**src/rtl/decomp_pkg.sv**
```systemverilog
// decomp_pkg: decode state enum, token flag encodings and default widths for the decompressor.
// Defining DECOMP_PARITY_EN adds the PARITY state.
package decomp_pkg;
    localparam int PIX_W = 8;
    localparam int CNT_W = 4;
    localparam int RUN_MAX = 2**CNT_W;
    localparam logic FLAG_LIT = 1'b1;
    localparam logic FLAG_RUN = 1'b0;
`ifdef DECOMP_PARITY_EN
    typedef enum logic [1:0] {FLAG, DATA, COUNT, PARITY} state_t;
`else
    typedef enum logic [1:0] {FLAG, DATA, COUNT} state_t;
`endif
endpackage

```
**src/rtl/sclk_sync.sv**
```systemverilog
// sclk_sync: synchronizes SCLK_in/OB_in into the CLK_8 domain and flags each SCLK rising edge.
module sclk_sync #(
    parameter int SYNC_STAGES = 2
) (
    input  logic clk_i,
    input  logic rst_ni,
    input  logic sclk_i,
    input  logic ob_i,
    output logic bit_rise_o,
    output logic bit_val_o
);
    logic [SYNC_STAGES-1:0] sclk_q, ob_q;
    logic prev_q;
    always_ff @(posedge clk_i or negedge rst_ni) begin
        if (!rst_ni) begin
            sclk_q <= '0;
            ob_q   <= '0;
            prev_q <= 1'b0;
        end else begin
            sclk_q <= {sclk_q[SYNC_STAGES-2:0], sclk_i};
            ob_q   <= {ob_q[SYNC_STAGES-2:0], ob_i};
            prev_q <= sclk_q[SYNC_STAGES-1];
        end
    end
    assign bit_rise_o = sclk_q[SYNC_STAGES-1] & ~prev_q;
    assign bit_val_o  = ob_q[SYNC_STAGES-1];
endmodule

```
**src/rtl/decompressor.sv**
```systemverilog
// decompressor: decodes the serial run-length token stream (OB_in/SCLK_in) into pixel pulses.
// Optional DECOMP_PARITY_EN: each token carries a trailing even-parity bit.
module decompressor
    import decomp_pkg::*;
#(
    parameter int PIX_W       = decomp_pkg::PIX_W,
    parameter int CNT_W       = decomp_pkg::CNT_W,
    parameter int SYNC_STAGES = 2
) (
    input  logic             CLK_8,
    input  logic             Reset,
    input  logic             OB_in,
    input  logic             SCLK_in,
    output logic [PIX_W-1:0] Pixel_out,
    output logic             Pixel_valid,
    output logic             Err
);
    localparam int CW = $clog2(PIX_W);
    localparam logic [CW-1:0] LAST_D = CW'(PIX_W - 1);
    localparam logic [CW-1:0] LAST_C = CW'(CNT_W - 1);

    state_t           state_q;
    logic [CW-1:0]    cnt_q;
    logic [PIX_W-1:0] shift_q, shift_d, last_pix_q, pix_q, payload;
    logic [CNT_W-1:0] run_left_q;
    logic             valid_q, err_q, bit_rise, bit_val, tok_lit, tok_run, par_err;

    sclk_sync #(.SYNC_STAGES(SYNC_STAGES)) u_sync (
        .clk_i(CLK_8), .rst_ni(Reset), .sclk_i(SCLK_in), .ob_i(OB_in),
        .bit_rise_o(bit_rise), .bit_val_o(bit_val)
    );

    assign shift_d = {shift_q[PIX_W-2:0], bit_val};

`ifdef DECOMP_PARITY_EN
    localparam state_t TAIL = PARITY;
    logic par_q, lit_q, at_tail, par_ok;
    assign at_tail = bit_rise && state_q == PARITY;
    assign par_ok  = ~(par_q ^ bit_val);
    assign tok_lit = at_tail && lit_q && par_ok;
    assign tok_run = at_tail && !lit_q && par_ok;
    assign par_err = at_tail && !par_ok;
    assign payload = shift_q;
`else
    localparam state_t TAIL = FLAG;
    assign tok_lit = bit_rise && state_q == DATA && cnt_q == LAST_D;
    assign tok_run = bit_rise && state_q == COUNT && cnt_q == LAST_C;
    assign par_err = 1'b0;
    assign payload = shift_d;
`endif

    always_ff @(posedge CLK_8 or negedge Reset) begin
        if (!Reset) begin
            state_q    <= FLAG;
            cnt_q      <= '0;
            shift_q    <= '0;
            last_pix_q <= '0;
            pix_q      <= '0;
            run_left_q <= '0;
            valid_q    <= 1'b0;
            err_q      <= 1'b0;
`ifdef DECOMP_PARITY_EN
            par_q      <= 1'b0;
            lit_q      <= 1'b0;
`endif
        end else begin
            valid_q <= 1'b0;
            if (bit_rise) begin
                cnt_q   <= cnt_q + 1'b1;
                shift_q <= shift_d;
                case (state_q)
                    FLAG: begin
                        state_q <= (bit_val == FLAG_LIT) ? DATA : COUNT;
                        cnt_q   <= '0;
                    end
                    DATA:    if (cnt_q == LAST_D) state_q <= TAIL;
                    COUNT:   if (cnt_q == LAST_C) state_q <= TAIL;
                    default: state_q <= FLAG;
                endcase
`ifdef DECOMP_PARITY_EN
                par_q <= (state_q == FLAG) ? bit_val : par_q ^ bit_val;
                if (state_q == FLAG) lit_q <= bit_val == FLAG_LIT;
`endif
            end
            // A completing token pre-empts any run still in progress; run_left counts pulses still owed.
            if (tok_lit || tok_run) begin
                valid_q    <= 1'b1;
                pix_q      <= tok_lit ? payload : last_pix_q;
                run_left_q <= tok_lit ? '0 : payload[CNT_W-1:0];
                if (tok_lit) last_pix_q <= payload;
                if (run_left_q != '0) err_q <= 1'b1;
            end else if (run_left_q != '0) begin
                valid_q    <= 1'b1;
                pix_q      <= last_pix_q;
                run_left_q <= run_left_q - 1'b1;
            end
            if (par_err) err_q <= 1'b1;
        end
    end

    assign Pixel_out   = pix_q;
    assign Pixel_valid = valid_q;
    assign Err         = err_q;
endmodule
```
**config.mk**
```make
export PLATFORM = ihp-sg13g2
export DESIGN_NAME = decompressor
export DESIGN_NICKNAME = d
export VERILOG_FILES = /design/src/rtl/decomp_pkg.sv /design/src/rtl/sclk_sync.sv /design/src/rtl/decompressor.sv
export SDC_FILE = /design/constraint.sdc
export NUM_CORES = 1
export LEC_CHECK = 0
export BUFFER_PORTS_ARGS = -buffer_cell sg13g2_buf_2
export CORE_MARGIN = 20
export CORE_UTILIZATION = 44
export CTS_CLUSTER_SIZE = 4
export DETAILED_ROUTE_END_ITERATION = 6
export GPL_TIMING_DRIVEN = 0
export PLACE_DENSITY = 0.72
export SLEW_MARGIN = 20
export SYNTH_ARGS = -nofsm -noshare
export SYNTH_HDL_FRONTEND = slang
export SYNTH_SLANG_ARGS = --single-unit
export TNS_END_PERCENT = 5
```
**constraint.sdc**
```tcl
create_clock -name CLK_8 -period 1.5 [get_ports CLK_8]
set_clock_uncertainty 0.1 [all_clocks]
set_input_delay 0.3 -clock CLK_8 [delete_from_list [all_inputs] [get_ports CLK_8]]
set_output_delay 0.3 -clock CLK_8 [all_outputs]
set_load 0.05 [all_outputs]
```
**ihp-sg13g2_excerpts/config.mk**
```make
# Excerpt of ihp-sg13g2/config.mk
# A value set with ?= is a default, which the design's own settings replace.
export DONT_USE_CELLS += \
sg13g2_lgcp_1 \
sg13g2_sighold \
sg13g2_slgcp_1 \
sg13g2_dfrbp_2
export CORE_MARGIN ?= 17.5
export PLACE_DENSITY ?= 0.65
export MIN_ROUTING_LAYER    ?= Metal2
export MAX_ROUTING_LAYER    ?= Metal5
```
**ihp-sg13g2_excerpts/tech.lef**
```lef
# Excerpt of ihp-sg13g2/lef/sg13g2_tech.lef
LAYER Metal2
  TYPE ROUTING ;
  DIRECTION VERTICAL ;
  PITCH 0.48 ;
  WIDTH 0.20 ;
END Metal2
LAYER Metal3
  TYPE ROUTING ;
  DIRECTION HORIZONTAL ;
  PITCH 0.42 ;
  WIDTH 0.20 ;
END Metal3
LAYER Metal4
  TYPE ROUTING ;
  DIRECTION VERTICAL ;
  PITCH 0.48 ;
  WIDTH 0.20 ;
END Metal4
LAYER Metal5
  TYPE ROUTING ;
  DIRECTION HORIZONTAL ;
  PITCH 0.42 ;
  WIDTH 0.20 ;
END Metal5
# Excerpt of ihp-sg13g2/lef/sg13g2_stdcell.lef
SITE CoreSite
  CLASS CORE ;
  SIZE 0.48 BY 3.78 ;
END CoreSite
```
**ihp-sg13g2_excerpts/setRC.tcl**
```tcl
# Excerpt of ihp-sg13g2/setRC.tcl
# kohm/um and pF/um, for estimates until the routed wires are extracted.
set_layer_rc -layer Metal2 -resistance 2.53519E-03 -capacitance 1.69121E-04
set_layer_rc -layer Metal3 -resistance 1.54329E-03 -capacitance 1.82832E-04
set_layer_rc -layer Metal4 -resistance 6.31424E-04 -capacitance 1.66454E-04
set_layer_rc -layer Metal5 -resistance 6.84051E-04 -capacitance 8.57431E-05
set_wire_rc -signal -resistance 2.07259E-03 -capacitance 1.73072E-04
set_wire_rc -clock -resistance 2.48603E-03 -capacitance 1.44812E-04
```
**ihp-sg13g2_excerpts/cells.lib**
```liberty
/* Excerpt of the cell library that the flow read, with its values unchanged. It holds, for a
   selection of cell families, the type with the most total area after synthesis of the first run.
   Some cells of the worst setup path after synthesis of the first run are included. Delay tables
   are given for some arcs of that path, cut to the rows and columns near its slews and loads. Of an
   arc's conditions, only those that set its delay on the path are kept. The other tables are
   samples, cut to their first index points. Other cells, attributes and tables are omitted. */
/* ihp-sg13g2/lib/sg13g2_stdcell_typ_1p20V_25C.lib */
library (sg13g2_stdcell_typ_1p20V_25C) {
  delay_model : table_lookup;
  capacitive_load_unit (1,pf);
  leakage_power_unit : "1pW";
  time_unit : "1ns";
  voltage_unit : "1V";
  nom_temperature : 25;
  nom_voltage : 1.2;
  operating_conditions (sg13g2_stdcell_typ_1p20V_25C) {
    process : 1;
    temperature : 25;
    voltage : 1.2;
  }
  power_lut_template (POWER_7x7ds1) {
    variable_1 : input_transition_time;
    variable_2 : total_output_net_capacitance;
  }
  lu_table_template (TIMING_DELAY_7x7ds1) {
    variable_1 : input_net_transition;
    variable_2 : total_output_net_capacitance;
  }
  power_lut_template (passive_POWER_7x1ds1) {
    variable_1 : input_transition_time;
  }
  cell (sg13g2_buf_8) {
    area : 23.5872;
    pin (X) {
      direction : "output";
      function : "A";
      timing () {
        related_pin : "A";
        timing_sense : positive_unate;
        timing_type : combinational;
        cell_rise (TIMING_DELAY_7x7ds1) {
          index_1 ("0.174, 0.3294, 0.6408");
          index_2 ("0.001, 0.1872, 0.312");
          values ( \
            "0.118276, 0.194256, 0.23788", \
            "0.153844, 0.234287, 0.277558", \
            "0.202884, 0.292883, 0.335451" \
          );
        }
      }
    }
    pin (A) {
      direction : "input";
      capacitance : 0.00856578;
      rise_capacitance : 0.00870885;
      fall_capacitance : 0.00842272;
    }
  }
  cell (sg13g2_dfrbpq_1) {
    area : 48.9888;
    cell_leakage_power : 510.516;
    pin (Q) {
      direction : "output";
      function : "IQ";
      timing () {
        related_pin : "CLK";
        timing_sense : non_unate;
        timing_type : rising_edge;
        cell_rise (TIMING_DELAY_7x7ds1) {
          index_1 ("0.0186, 0.0966, 0.174");
          index_2 ("0.001, 0.0234, 0.039, 0.0648");
          values ( \
            "0.156312, 0.221556, 0.264872, 0.336742", \
            "0.193883, 0.259702, 0.303134, 0.374646", \
            "0.219552, 0.28525, 0.328671, 0.400172" \
          );
        }
      }
    }
    pin (CLK) {
      direction : "input";
      capacitance : 0.00276968;
      rise_capacitance : 0.00296935;
      fall_capacitance : 0.00253673;
      internal_power () {
        rise_power (passive_POWER_7x1ds1) {
          index_1 ("0.0186, 0.0966, 0.174");
          values ( \
            "0.0110468, 0.0106605, 0.0106869" \
          );
        }
      }
    }
    pin (D) {
      direction : "input";
      capacitance : 0.00141962;
      rise_capacitance : 0.00140953;
      fall_capacitance : 0.00142972;
    }
    pin (RESET_B) {
      direction : "input";
      capacitance : 0.00508666;
      rise_capacitance : 0.00509659;
      fall_capacitance : 0.00507838;
    }
    ff (IQ,IQN) {
      clear : "RESET_B'";
      clocked_on : "CLK";
      next_state : "D";
    }
  }
  cell (sg13g2_mux2_1) {
    area : 18.144;
    cell_leakage_power : 246.339;
    pin (X) {
      direction : "output";
      function : "(!S*A0)+(S*A1)";
      internal_power () {
        related_pin : "S";
        rise_power (POWER_7x7ds1) {
          index_1 ("0.0186, 0.0966");
          index_2 ("0.001, 0.0234, 0.039");
          values ( \
            "0.00907677, 0.00945737, 0.00948487", \
            "0.00898543, 0.00934673, 0.00940513" \
          );
        }
      }
    }
    pin (A0) {
      direction : "input";
      capacitance : 0.00278055;
      rise_capacitance : 0.00282301;
      fall_capacitance : 0.00273808;
    }
    pin (A1) {
      direction : "input";
      capacitance : 0.00288461;
      rise_capacitance : 0.0029269;
      fall_capacitance : 0.00284232;
    }
    pin (S) {
      direction : "input";
      capacitance : 0.00505031;
      rise_capacitance : 0.00509659;
      fall_capacitance : 0.00500403;
    }
  }
  cell (sg13g2_mux2_2) {
    area : 19.9584;
    pin (X) {
      direction : "output";
      function : "(!S*A0)+(S*A1)";
      timing () {
        related_pin : "S";
        timing_sense : negative_unate;
        timing_type : combinational;
        when : "(A0 * !A1)";
        cell_fall (TIMING_DELAY_7x7ds1) {
          index_1 ("0.0186, 0.0966");
          index_2 ("0.001, 0.0468, 0.078");
          values ( \
            "0.15996, 0.238554, 0.27659", \
            "0.193317, 0.272163, 0.310003" \
          );
        }
      }
    }
    pin (A0) {
      direction : "input";
      capacitance : 0.00277208;
      rise_capacitance : 0.00281155;
      fall_capacitance : 0.0027326;
    }
    pin (A1) {
      direction : "input";
      capacitance : 0.00287527;
      rise_capacitance : 0.00291488;
      fall_capacitance : 0.00283566;
    }
    pin (S) {
      direction : "input";
      capacitance : 0.00504218;
      rise_capacitance : 0.0050886;
      fall_capacitance : 0.00499575;
    }
  }
  cell (sg13g2_nand2_1) {
    area : 7.2576;
    pin (Y) {
      direction : "output";
      function : "!(A*B)";
      timing () {
        related_pin : "B";
        timing_sense : negative_unate;
        timing_type : combinational;
        cell_fall (TIMING_DELAY_7x7ds1) {
          index_1 ("0.0186, 0.0966, 0.174, 0.3294");
          index_2 ("0.001, 0.0234");
          values ( \
            "0.0350609, 0.128175", \
            "0.0596944, 0.16506", \
            "0.0739712, 0.196359", \
            "0.0923331, 0.247586" \
          );
        }
      }
    }
    pin (A) {
      direction : "input";
      capacitance : 0.00288593;
      rise_capacitance : 0.00292764;
      fall_capacitance : 0.00284422;
    }
    pin (B) {
      direction : "input";
      capacitance : 0.00297812;
      rise_capacitance : 0.00309603;
      fall_capacitance : 0.0028602;
    }
  }
  cell (sg13g2_nor3_2) {
    area : 16.3296;
    pin (Y) {
      direction : "output";
      function : "!(A+B+C)";
      timing () {
        related_pin : "A";
        timing_sense : negative_unate;
        timing_type : combinational;
        cell_rise (TIMING_DELAY_7x7ds1) {
          index_1 ("0.0186, 0.0966, 0.174");
          index_2 ("0.001, 0.0468, 0.078");
          values ( \
            "0.0698204, 0.274513, 0.411829", \
            "0.0948904, 0.301871, 0.439684", \
            "0.109775, 0.323608, 0.461461" \
          );
        }
      }
    }
    pin (A) {
      direction : "input";
      capacitance : 0.00575969;
      rise_capacitance : 0.00569391;
      fall_capacitance : 0.00582547;
    }
    pin (B) {
      direction : "input";
      capacitance : 0.0057518;
      rise_capacitance : 0.00575015;
      fall_capacitance : 0.00575344;
    }
    pin (C) {
      direction : "input";
      capacitance : 0.00557185;
      rise_capacitance : 0.00574315;
      fall_capacitance : 0.00540054;
    }
  }
  cell (sg13g2_o21ai_1) {
    area : 9.072;
    cell_leakage_power : 126.64;
    pin (Y) {
      direction : "output";
      function : "!((A1+A2)*B1)";
    }
    pin (A1) {
      direction : "input";
      capacitance : 0.00337155;
      rise_capacitance : 0.00346418;
      fall_capacitance : 0.00327892;
    }
    pin (A2) {
      direction : "input";
      capacitance : 0.0033406;
      rise_capacitance : 0.00352754;
      fall_capacitance : 0.00315366;
    }
    pin (B1) {
      direction : "input";
      capacitance : 0.00320963;
      rise_capacitance : 0.00329962;
      fall_capacitance : 0.00311964;
    }
  }
}
```
; Yosys cells after proc, flatten, opt, wreduce, memory -nomap -nowiden
; Index checks and enable logic that the tools add are counted.
; Widths: inputs -> output; s select.
[word_totals]
register_bits = 39
input_bits = 4
output_inout_bits = 10
word_cells = 44
[op_classes]
n_addsub = 2
n_eq_ne = 6
muxes = 13
bitwise = 2
reduce_logical = 10
[ops]
columns = cell, count
row1 = $mux 8, 3
row2 = $mux 4, 3
row3 = $mux 2, 3
row4 = $pmux 2 s3, 1
row5 = $logic_and 1x1->1, 4
row6 = $ne 2x1->1 const B, 2
row7 = $reduce_bool 4->1, 1
row8 = $sub 4x1->4 const B, 1
row9 = $add 3x1->3 const B, 1
row10 = $eq 3x2->1 const B, 1
row11 = $eq 3x3->1 const B, 1
row12 = $mux 3, 1
row13 = $reduce_and 3->1, 1
row14 = $eq 2x1->1 const B, 1
row15 = $eq 2x2->1 const B, 1
row16 = $logic_not 2->1, 1
row17 = $mux 1, 2
row18 = $reduce_and 2->1, 1
row19 = $reduce_bool 2->1, 1
row20 = $and 1x1->1, 1
row21 = $logic_or 1x1->1, 1
row22 = $not 1->1, 1

; Logic depth before layout (Yosys ltp)
; Gate-level depths: netlist of the first run.
[depth]
word_depth = 6
mapped_depth = 6
mapped_depth_nobuf = 4

; Cells and area by module
; A second synthesis of the first run with hierarchy kept.
[unflattened]
cells_unflattened = 116
hier_area_um2 = 2879.4
[by_module_without_submodules]
columns = module, instances, cells_per_inst, area_each_um2
row1 = decompressor, 1, 110, 2621.8
row2 = sclk_sync, 1, 6, 257.6

; Worst setup path before layout of the first run
; OpenSTA, ideal clock, no wires.
[synth_timing]
kind = register -> register
startpoint = reg cnt_q[0]
endpoint = reg pix_q[0], in the netlist Pixel_out[0]
arrival_ps = 950
t_required_ps = 1277
setup_slack_ps = 326
stages_incl_launch_ff = 6
synth_period_minus_slack_ps = 1174
cell_sequence = dfrbpq_1 nand2_1 nor3_2 buf_8 mux2_2 mux2_1
[synth_via]
elab_chain_len = 4
elab_cells_between_ends = 8
classes_between = 2 x eq/ne / 2 x mux / 4 x reduce/logical
[synth_rtl]
columns = element, line
row1 = "start, declared", decompressor.sv:23  ; logic [CW-1:0] cnt_q;
row2 = "start signal, assigned", decompressor.sv:69  ; cnt_q <= cnt_q + 1'b1;
row3 = $eq 3x3->1 / $eq 3x2->1 (equally long branches), "decompressor.sv:46, decompressor.sv:47"
row4 = "$logic_and 1x1->1, on equally long branches", "decompressor.sv:46, decompressor.sv:47"
row5 = $mux 8 / $logic_or 1x1->1 (equally long branches), -
row6 = $mux 8 / $reduce_bool 2->1 (equally long branches), -
row7 = "end signal, assigned", decompressor.sv:88  ; pix_q <= tok_lit ? payload : last_pix_q;
row8 = "end signal, assigned", decompressor.sv:94  ; pix_q <= last_pix_q;
row9 = "end, declared", decompressor.sv:24  ; logic [PIX_W-1:0] shift_q, shift_d, last_pix_q, pix_q, payload;
; Parallel ways exist; a longest one is shown, timed or not.
; A chain may end at the register's enable or synchronous reset.

; Worst setup path in the final report of the first run
[layout_timing]
startpoint = reg run_left_q[0]
endpoint = reg pix_q[3], in the netlist Pixel_out[3]
[layout_via]
elab_chain_len = 2
[layout_rtl]
columns = element, line
row1 = "start, declared", decompressor.sv:25  ; logic [CNT_W-1:0] run_left_q;
row2 = "start signal, assigned", decompressor.sv:89  ; run_left_q <= tok_lit ? '0 : payload[CNT_W-1:0];
row3 = "start signal, assigned", decompressor.sv:95  ; run_left_q <= run_left_q - 1'b1;
row4 = $reduce_bool 4->1, decompressor.sv:92  ; end else if (run_left_q != '0) begin
row5 = $reduce_bool 2->1 (no line), -
; Every way passes these cells.

; Cells and area after synthesis of the first run, for the excerpt's cell types
[synth_cells_by_type]
columns = cell_type, count, total_area_um2
row1 = dfrbpq_1, 39, 1910.6
row2 = mux2_1, 18, 326.6
row3 = mux2_2, 5, 99.8
row4 = o21ai_1, 10, 90.7
row5 = nand2_1, 8, 58.1
row6 = buf_8, 1, 23.6
row7 = nor3_2, 1, 16.3
row8 = types not in the excerpt (17), 34, 348.3
row9 = all cells, 116, 2874.0

; Worst setup path after synthesis of the first run, arc by arc
; OpenSTA, ideal clock, no wires.
[synth_path_start]
kind = register -> register
launch_clock_arrival_ns = 0.0000
[synth_arcs]
columns = cell_type, pins, edge_in_out, input_slew_ns, fanout, load_cap_pF, cell_delay_ns, t_out_ns
row1 = dfrbpq_1, CLK->Q, rise->rise, 0.0000, 8, 0.0254, 0.2180, 0.2180
row2 = nand2_1, B->Y, rise->fall, 0.1112, 3, 0.0140, 0.1255, 0.3435
row3 = nor3_2, A->Y, fall->rise, 0.0973, 4, 0.0219, 0.1896, 0.5331
row4 = buf_8, A->X, rise->rise, 0.1760, 10, 0.0417, 0.1353, 0.6684
row5 = mux2_2, S->X, rise->fall, 0.0408, 2, 0.0042, 0.1749, 0.8433
row6 = mux2_1, A0->X, fall->fall, 0.0388, 1, 0.0014, 0.1068, 0.9501
[synth_path_end]
arrival_ns = 0.9501
t_required_ns = 1.2766
setup_slack_ns = 0.3264

==> flow_metrics.env, run 1 <==
export IMPL_outcome="finished clean"
export IMPL_crit_chain="nor3_1 -> nand2b_1 -> nor3_1 -> buf_4 -> buf_2 -> mux2_1"
export IMPL_cts_htree_levels=3
export IMPL_syn_avg_cell_area_um2=24.8
export IMPL_detail_route_drc_violations=0
export IMPL_drtAntennaViolNets=0
export IMPL_num_nets_final=157
export IMPL_worst_hold_path_endpoint="u_sync.sclk_q[0]"
export IMPL_cp_required_ps=1500
export IMPL_detail_route_first_pass_iterations=4
export IMPL_placed_cells=138
export IMPL_critPathBufInv=2
export IMPL_finalHoldWorstSlack_ps=62.1
export IMPL_num_antenna_cells=0
export IMPL_area_growth_pct=12.7
export IMPL_worst_r2r_startpoint="run_left_q[0]"
export IMPL_place_port_buffers=13
export IMPL_place_detailed_hpwl_um=3000
export IMPL_maximum_number_of_pins_on_one_net_before_global_route_repair=9
export IMPL_drt_metal2_wl_um=2270
export IMPL_drv_fanout=0
export IMPL_ys_warnings_count=1
export IMPL_horizontal_extent_of_the_die_um=121
export IMPL_wl_per_cell_um=27.1
export IMPL_cts_hold_buffers_added=0
export IMPL_critPathLaunchType="flop"
export IMPL_placementRows=20
export IMPL_crit_type="flop to flop"
export IMPL_floorplan_tapcells=0
export IMPL_layout_drive_gt1_share_pct=23.0
export IMPL_critPathMaxStageDelay_ps=210
export IMPL_globalRoute_totalOverflow=0
export IMPL_maxSlewHeadroom_pct=90.7
export IMPL_finalNonFillerCells=152
export IMPL_clock_sink_count=39
export IMPL_floorplan_die_height_um=121
export IMPL_initial_utilization_pct=47.1
export IMPL_min_period_over_period_pct=94.5
export IMPL_drt_total_wl_um=4120
export IMPL_setup_violations_final=0
export IMPL_finalInstanceArea_um2=3240
export IMPL_detailroute_wirelength_metal3_um=1840
export IMPL_report_final_slew_viol_count=0
export IMPL_placed_area_um2=3060
export IMPL_wire_length_of_the_first_global_routing_pass_um=6680
export IMPL_vias_in_the_first_global_route=1067
export IMPL_arrival_ps=1420
export IMPL_ys_seq_area_share_pct=66.5
export IMPL_syn_num_nets=120
export IMPL_numCtsBuffers=9
export IMPL_worst_path_max_fanout=8
export IMPL_crit_path_top_delay_cell="sg13g2_dfrbpq_1"
export IMPL_finalWorstPathRequiredPeriod_ps=1420
export IMPL_cts_tree="built"
export IMPL_cap_violations=0
export IMPL_worstMarginPinSlew_ps=234
export IMPL_routabilityCongestion=0.473
export IMPL_syn_inst=116
export IMPL_r2r_slack_ps=80
export IMPL_drt_iter0_drc=37
export IMPL_worst_setup_hold_path_clk_slew_ps=40
export IMPL_endpoint_type_of_the_worst_setup_path="flop"
export IMPL_total_leakage_power_uw=0.200
export IMPL_post_synth_instance_area_um2=2870
export IMPL_root_buffer="sg13g2_buf_4"
export IMPL_power_density_nw_per_um2=969
export IMPL_worst_skew_pair_late_latency_ps=220
export IMPL_detail_route_vias_per_cell=6.54
export IMPL_fp_coreArea_um2=6100
export IMPL_netlist_cell_type_count=24
export IMPL_timing_hold_worst_start="SCLK_in"
export IMPL_cts_path_max_buffers=2
export IMPL_global_route_usage_sum_pct=4.35
export IMPL_initial_antenna_violation_count=0
export IMPL_maximum_vdd_drop_uv=7220
export IMPL_path_common_cell="sg13g2_nor3_1"
export IMPL_ioPinCount=14
export IMPL_path_delay_family="simple AND/OR/NAND/NOR gates"
export IMPL_final_hold_viol_count=0
export IMPL_max_freq_ghz=0.705
export IMPL_die_area_um2=14600
export IMPL_rr_endpoint="Pixel_out[3]"
export IMPL_vias=994
export IMPL_metal4RoutedLength_um=15
export IMPL_worstHoldPathType="input pin to flop"
export IMPL_whs_path_depth=1
export IMPL_flops_latches_synth=39
export IMPL_worstRegToRegCells=6
-- cell type report --
type	count	area, um^2
multi-input cells	72	898
plain buffers	4	59.9
repair buffers	26	229
fillers	320	2860
flip-flops and latches	39	1910
clock buffers	9	131
clock inverters	1	5.44
inverters	1	5.44
-- cells in the final DEF (no fill, tap or decap), drive strengths merged --
cell type,n
a21o,1
a21oi,3
a22oi,1
and2,1
buf,39
dfrbpq,39
inv,2
mux2,23
nand2,8
nand2b,8
nand3,3
nand3b,2
nor2,2
nor2b,3
nor3,3
nor4,2
o21ai,10
or4,1
xnor2,1
-- cells in the mapped netlist --
master / instances / area share [%]
sg13g2_o21ai_1: 10 / 3.2
sg13g2_nand3_1: 3 / 0.95
sg13g2_nor3_1: 2 / 0.63
sg13g2_mux2_2: 5 / 3.5
sg13g2_nor4_1: 1 / 0.38
sg13g2_nor4_2: 1 / 0.76
sg13g2_a21o_1: 1 / 0.44
sg13g2_nor3_2: 1 / 0.57
sg13g2_nand2_1: 8 / 2.0
sg13g2_xnor2_1: 1 / 0.51
sg13g2_and2_1: 1 / 0.32
sg13g2_a22oi_1: 1 / 0.38
sg13g2_buf_4: 2 / 1.0
sg13g2_buf_8: 1 / 0.82
sg13g2_a21oi_1: 3 / 0.95
sg13g2_mux2_1: 18 / 11
sg13g2_nand2b_1: 8 / 2.5
sg13g2_inv_1: 1 / 0.19
sg13g2_dfrbpq_1: 39 / 66
sg13g2_nand3b_1: 2 / 0.88
sg13g2_or4_1: 1 / 0.51
sg13g2_buf_1: 1 / 0.25
sg13g2_nor2b_1: 3 / 0.95
sg13g2_nor2_1: 2 / 0.51
-- how the worst max path moves through the flow --
stage / endpoint / start / cells after the start / slack, ps
6_report: Pixel_out[3] / run_left_q[0] / 6 / 80
3_3_place_gp: Pixel_out[1] / cnt_q[0] / 5 / 210
5_1_grt: Pixel_out[4] / run_left_q[0] / 6 / -10
3_5_place_dp: Pixel_out[3] / u_sync.prev_q / 8 / -190
4_1_cts: Pixel_out[1] / u_sync.prev_q / 8 / 30
2_1_floorplan: Pixel_out[0] / cnt_q[0] / 5 / 330
-- worst register-to-register path: cells and delay by family (launching register included) --
kind | cells | stage delay [ps]
simple gates | 3 | 510
buf+inv | 2 | 290
flops | 1 | 210
mux | 1 | 200
-- cell families after synthesis --
group / after synthesis / synth area share, %
AOI/OAI and AO/OA: 15 / 4.92
xor gates and xnor gates: 1 / 0.505
buffers and inverters: 5 / 2.27
DFF: 39 / 66.5
muxes: 23 / 14.8
and+or+nand+nor: 33 / 11.0
-- stage by stage --
stage / setup TNS, ps / worst slack, ps / util [%] / power, uW
finish: 0 / 81.9 / 53.1 / 3140
global route: -23.7 / -10.5 / 53.1 / 3280
global placement: 0 / 211 / 49.1 / 2650
detailed placement: -1780 / -185 / 50.1 / 2700
floorplan: 0 / 326 / - / 2490
CTS: 0 / 32.8 / 52.6 / 3140
-- flip-flops by register name (all words and copies together), names as in the netlist --
register,flops
u_sync.prev_q,1
shift_q,7
u_sync.sclk_q,2
u_sync.ob_q,2
last_pix_q,8
Err,1
cnt_q,3
state_q,2
run_left_q,4
Pixel_valid,1
Pixel_out,8
-- metal layers --
layer | vias up | global-route usage (%) | share of wire [%]
Metal1 | 513 | - | -
Metal4 | 0 | 0 | 0.36
Metal5 | - | 0 | 0
Metal2 | 477 | 10.6 | 55
Metal3 | 4 | 7.21 | 45
-- timing repair --
action,in CTS,in global routing
resized for setup,3,2
gates cloned,0,0
setup buffers,1,3
setup endpoints to repair,16,8
pin swaps,1,1
-- power breakdown --
part | total [uW] | switching (uW) | internal (uW)
sequential | 1980 | 133 | 1840
clock | 438 | 217 | 221
combinational | 724 | 371 | 353
No activity file was read; power rests on OpenSTA's default activity.
==> inputs of run 2 (changes only) <==
--- a/config.mk
+++ b/config.mk
@@ -12,7 +12,6 @@
 export DETAILED_ROUTE_END_ITERATION = 6
 export GPL_TIMING_DRIVEN = 0
 export PLACE_DENSITY = 0.72
-export SLEW_MARGIN = 20
 export SYNTH_ARGS = -nofsm -noshare
 export SYNTH_HDL_FRONTEND = slang
 export SYNTH_SLANG_ARGS = --single-unit
==> constraint.sdc (replaced) <==
create_clock -name CLK_8 -period 1.65 [get_ports CLK_8]
set_clock_uncertainty 0.1 [all_clocks]
set_input_delay 0.33 -clock CLK_8 [delete_from_list [all_inputs] [get_ports CLK_8]]
set_output_delay 0.33 -clock CLK_8 [all_outputs]
set_load 0.05 [all_outputs]
==> flow_metrics.env, run 2 (synthesis results as in run 1) <==
export IMPL_outcome="finished clean"
export IMPL_unrepaired_setup_endpoints_after_global_routing="false"
export IMPL_maxUsedRoutingLayer="Metal4"
export IMPL_detail_route_first_pass_iterations=4
export IMPL_place_ws_ps=-35.3
export IMPL_maxSlewHeadroom_pct=90.4
export IMPL_worst_setup_hold_path_clk_slew_ps=40
export IMPL_critPathMaxStageDelay_ps=210
export IMPL_die_area_um2=14600
export IMPL_detail_route_vias_per_cell=6.54
export IMPL_critPathLaunchType="flop"
export IMPL_area_growth_pct=11.5
export IMPL_placementRows=20
export IMPL_cts_htree_levels=3
export IMPL_crit_path_top_delay_cell="sg13g2_mux2_2"
export IMPL_arrival_ps=1500
export IMPL_numCtsBuffers=9
export IMPL_setup_violations_final=0
export IMPL_seqPwrFrac_pct=63.4
export IMPL_initial_utilization_pct=47.1
export IMPL_min_period_over_period_pct=90.7
export IMPL_launch_point_of_the_critical_path="u_sync.prev_q"
export IMPL_floorplan_die_height_um=121
export IMPL_setup_total_negative_slack_ps=0
export IMPL_worstMarginPinSlew_ps=240
export IMPL_crit_type="flop to flop"
export IMPL_cap_violations=0
export IMPL_root_buffer="sg13g2_buf_4"
export IMPL_ioPinCount=14
export IMPL_wl_per_cell_um=27.4
export IMPL_drt_iter0_drc=37
export IMPL_layout_drive_gt1_share_pct=22.8
export IMPL_fp_coreArea_um2=6100
export IMPL_detailroute_wirelength_metal3_um=1810
export IMPL_detail_route_drc_violations=0
export IMPL_drv_fanout=0
export IMPL_num_nets_final=154
export IMPL_whs_path_depth=1
export IMPL_fillCellCount=324
export IMPL_finalWorstPathRequiredPeriod_ps=1500
export IMPL_drtAntennaViolNets=0
export IMPL_report_final_slew_viol_count=0
export IMPL_final_hold_viol_count=0
export IMPL_worst_skew_pair_late_latency_ps=220
export IMPL_endpoint_type_of_the_worst_setup_path="flop"
export IMPL_worstRegToRegCells=8
export IMPL_share_clk_of_total_power_pct=14.1
export IMPL_worst_r2r_startpoint="u_sync.prev_q"
export IMPL_maximum_number_of_pins_on_one_net_before_global_route_repair=9
export IMPL_crit_chain="nand2b_1 -> buf_4 -> buf_1 -> nor3_2 -> buf_8 -> buf_2 -> mux2_2 -> mux2_1"
export IMPL_intPower_uw=2190
export IMPL_timing_hold_worst_start="SCLK_in"
export IMPL_drt_metal2_wl_um=2250
export IMPL_p_sw_uw=647
export IMPL_floorplan_tapcells=0
export IMPL_comb_power_share_pct=22.5
export IMPL_switching_share_pct=22.8
export IMPL_routabilityCongestion=0.473
export IMPL_worstHoldPathType="input pin to flop"
export IMPL_vias=975
export IMPL_initial_antenna_violation_count=0
export IMPL_post_route_worst_setup_slack_ps=154
export IMPL_horizontal_extent_of_the_die_um=121
export IMPL_cts_tree="built"
export IMPL_total_leakage_power_uw=0.202
export IMPL_power_density_nw_per_um2=884
export IMPL_global_route_usage_sum_pct=4.33
export IMPL_drt_total_wl_um=4080
export IMPL_cts_hold_buffers_added=0
export IMPL_r2r_slack_ps=150
export IMPL_mostFrequentLayoutCell="sg13g2_dfrbpq_1"
export IMPL_rr_endpoint="Pixel_out[3]"
export IMPL_worst_hold_path_endpoint="u_sync.sclk_q[0]"
export IMPL_metal4RoutedLength_um=22
export IMPL_worst_path_max_fanout=8
export IMPL_cp_required_ps=1650
export IMPL_globalRoute_totalOverflow=0
export IMPL_place_port_buffers=13
export IMPL_layout_common_cells="sg13g2_dfrbpq_1, sg13g2_mux2_1, sg13g2_buf_2"
export IMPL_place_detailed_hpwl_um=3000
export IMPL_maximum_vdd_drop_uv=6560
export IMPL_cts_path_max_buffers=2
export IMPL_wire_length_of_the_first_global_routing_pass_um=6630
export IMPL_vias_in_the_first_global_route=1064
export IMPL_clock_sink_count=39
export IMPL_num_antenna_cells=0
export IMPL_max_freq_ghz=0.669
==> run 2: changes by cell type in the layout (fill, tap and decap cells not counted), sizes merged <==
cell	delta
buf	-3
==> run 2: worst max path at each step <==
stage                        end  slack [ps]  cells after the start
floorplan           Pixel_out[0]         480                      5
detailed placement  Pixel_out[3]         -40                      8
global placement    Pixel_out[1]         360                      5
global route        Pixel_out[3]          50                      8
finish              Pixel_out[3]         150                      8
CTS                 Pixel_out[1]          30                      8
==> run 2: area by class of cell <==
cell class              count  area, um^2  area share, %
plain buffers               4        59.9           1.87
clock buffers               9         131           4.08
clock inverters             1        5.44          0.170
inverters                   1        5.44          0.170
multi-input cells          72         898           28.0
flip-flops and latches     39        1910           59.6
repair buffers             23         194           6.06
==> run 2: power groups by stage <==
stage | clock network (uW) | logic (uW) | registers, uW
finish | 398 | 638 | 1800
floorplan | 0 | 345 | 1920
global route | 448 | 696 | 1820
CTS | 410 | 645 | 1800
global placement | 0 | 610 | 1800
detailed placement | 0 | 641 | 1810
==> run 2: per-stage QoR <==
step / area, um^2 / instances / total power, uW / util [%] / hold WS, ps
global route: 3200 / 149 / 2960 / 52.6 / 61.2
detailed placement: 3060 / 138 / 2450 / 50.1 / 84.2
global placement: 2990 / 129 / 2410 / 49.1 / 85.3
finish: 3200 / 149 / 2830 / 52.6 / 92.4
floorplan: 2870 / 116 / 2270 / - / 83.6
CTS: 3200 / 149 / 2850 / 52.5 / 81.7
==> run 2: routing by layer <==
layer | vias to the layer above | GRT usage [%]
Metal3 | 6 | 7.16
Metal1 | 506 | -
Metal5 | - | 0
Metal2 | 463 | 10.5
Metal4 | 0 | 0
==> run 2: what timing repair did <==
action | in CTS | in global routing
setup buffers | 1 | 0
gates resized for setup | 0 | 2
pin swaps | 1 | 0
endpoints found under the setup margin | 6 | 8
==> run 2: critical path, delay by kind of cell (launching register included) <==
family                 cells  cell delay [ps]
muxes                      2              330
buffers and inverters      4              510
DFF                        1              180
and+or+nand+nor            2              260
==> inputs of run 3 (changes only) <==
--- a/config.mk
+++ b/config.mk
@@ -5,7 +5,7 @@
 export SDC_FILE = /design/constraint.sdc
 export NUM_CORES = 1
 export LEC_CHECK = 0
-export BUFFER_PORTS_ARGS = -buffer_cell sg13g2_buf_2
+export BUFFER_PORTS_ARGS = -buffer_cell sg13g2_buf_4
 export CORE_MARGIN = 20
 export CORE_UTILIZATION = 44
 export CTS_CLUSTER_SIZE = 4
==> flow_metrics.env, run 3 (synthesis results as in run 1) <==
export IMPL_finalHoldWorstSlack_ps=90.0
export IMPL_outcome="finished clean"
export IMPL_cts_hold_buffers_added=0
export IMPL_root_buffer="sg13g2_buf_4"
export IMPL_mostFrequentLayoutCell="sg13g2_dfrbpq_1"
export IMPL_maximum_number_of_pins_on_one_net_before_global_route_repair=9
export IMPL_place_port_buffers=13
export IMPL_fillCellCount=336
export IMPL_worstHoldPathType="input pin to flop"
export IMPL_maximum_vdd_drop_uv=5540
export IMPL_whs_path_depth=1
export IMPL_worstRegToRegCells=8
export IMPL_horizontal_extent_of_the_die_um=121
export IMPL_timing_hold_worst_start="OB_in"
export IMPL_crit_type="flop to flop"
export IMPL_ioPinCount=14
export IMPL_place_ws_ps=-16.4
export IMPL_placed_area_um2=3130
export IMPL_vias_in_the_first_global_route=1067
export IMPL_endpoint_type_of_the_worst_setup_path="flop"
export IMPL_total_leakage_power_uw=0.194
export IMPL_worst_r2r_startpoint="u_sync.prev_q"
export IMPL_r2r_slack_ps=180
export IMPL_critPathLaunchType="flop"
export IMPL_num_antenna_cells=0
export IMPL_rr_endpoint="Pixel_out[0]"
export IMPL_num_nets_final=154
export IMPL_finalWorstPathRequiredPeriod_ps=1470
export IMPL_cts_htree_levels=3
export IMPL_critPathMaxStageDelay_ps=210
export IMPL_unrepaired_setup_endpoints_after_global_routing="false"
export IMPL_detail_route_first_pass_iterations=4
export IMPL_post_route_worst_setup_slack_ps=176
export IMPL_setup_violations_final=0
export IMPL_detail_route_vias_per_cell=6.42
export IMPL_floorplan_die_height_um=121
export IMPL_cap_violations=0
export IMPL_global_route_usage_sum_pct=4.28
export IMPL_clock_sink_count=39
export IMPL_drt_total_wl_um=3910
export IMPL_power_density_nw_per_um2=874
export IMPL_worst_skew_pair_late_latency_ps=220
export IMPL_crit_chain="nand2b_1 -> buf_4 -> buf_1 -> nor3_2 -> buf_8 -> buf_2 -> mux2_2 -> mux2_1"
export IMPL_worst_hold_path_endpoint="u_sync.ob_q[0]"
export IMPL_cts_path_max_buffers=2
export IMPL_layout_common_cells="sg13g2_dfrbpq_1, sg13g2_buf_4, sg13g2_mux2_1"
export IMPL_cp_required_ps=1660
export IMPL_die_area_um2=14600
export IMPL_report_final_slew_viol_count=0
export IMPL_placementRows=20
export IMPL_arrival_ps=1480
export IMPL_worst_path_max_fanout=8
export IMPL_globalRoute_totalOverflow=0
export IMPL_drtAntennaViolNets=0
export IMPL_max_freq_ghz=0.678
export IMPL_post_route_util_pct=53.7
export IMPL_numCtsBuffers=9
export IMPL_worst_setup_hold_path_clk_slew_ps=40
export IMPL_finalInstanceArea_um2=3270
export IMPL_vias=957
export IMPL_drt_iter0_drc=39
export IMPL_maxSlewHeadroom_pct=90.5
export IMPL_wl_per_cell_um=26.2
export IMPL_worstMarginPinSlew_ps=237
export IMPL_drv_fanout=0
export IMPL_final_hold_viol_count=0
export IMPL_crit_path_top_delay_cell="sg13g2_mux2_2"
export IMPL_detail_route_drc_violations=0
export IMPL_fp_coreArea_um2=6100
export IMPL_area_growth_pct=14.0
export IMPL_wire_length_of_the_first_global_routing_pass_um=6540
export IMPL_initial_antenna_violation_count=0
export IMPL_routabilityCongestion=0.473
export IMPL_cts_tree="built"
export IMPL_min_period_over_period_pct=89.3
export IMPL_initial_utilization_pct=47.1
export IMPL_layout_drive_gt1_share_pct=22.8
export IMPL_place_detailed_hpwl_um=2830
export IMPL_floorplan_tapcells=0
run 3: cell count changes in the layout (fill, tap and decap cells not counted):
cell and change:
sg13g2_buf_2 -13, sg13g2_buf_4 +13
run 3: what timing repair did:
item / 4_1_cts / 5_1_grt
resized for setup: 0 / 2
setup endpoints to repair: 5 / 7
pin swaps: 1 / 0
setup buffers: 1 / 0
run 3: critical path, delay by kind of cell (launching register included):
kind / cells / cell delay (ps)
DFF: 1 / 180
buffers and inverters: 4 / 500
and+or+nand+nor: 2 / 250
muxes: 2 / 330
run 3: routing by layer:
layer   GRT usage, %  share of wire [%]  vias up  routed length [um]
Metal5             0                  0        -                   0
Metal4             0                1.0        0                  39
Metal3          6.63                 45       13                1760
Metal2          11.0                 54      439                2110
Metal1             -                  -      505                   -
run 3: how the worst max path moves through the flow:
stage,startpoint,to,slack [ps],depth (start not counted)
detailed placement,u_sync.prev_q,Pixel_out[0],-20,8
CTS,u_sync.prev_q,Pixel_out[1],80,8
global placement,cnt_q[0],Pixel_out[1],360,5
floorplan,cnt_q[0],Pixel_out[0],480,5
global route,u_sync.sclk_q[1],Pixel_out[1],90,8
finish,u_sync.prev_q,Pixel_out[0],180,8
run 3: final cells by class:
type | instances | area, um^2 | share of cell area [%]
clock buffer | 9 | 131 | 3.99
sequential | 39 | 1910 | 58.3
timing repair buffer | 23 | 265 | 8.09
inverter | 1 | 5.44 | 0.166
multi-input combinational | 72 | 898 | 27.4
buffer | 4 | 59.9 | 1.83
clock inverter | 1 | 5.44 | 0.166
run 3: through the flow:
step | setup TNS (ps) | total power (uW) | instances
after floorplan | 0 | 2270 | 116
after detailed placement | -33.8 | 2490 | 138
after CTS | 0 | 2890 | 149
after global routing | 0 | 2990 | 149
after global placement | 0 | 2450 | 129
final | 0 | 2860 | 149
run 3: where the power goes:
| part | switching (uW) | internal [uW] | total [uW] |
|---|---|---|---|
| Clock | 196 | 201 | 397 |
| Combinational | 322 | 346 | 668 |
| Sequential | 120 | 1680 | 1800 |
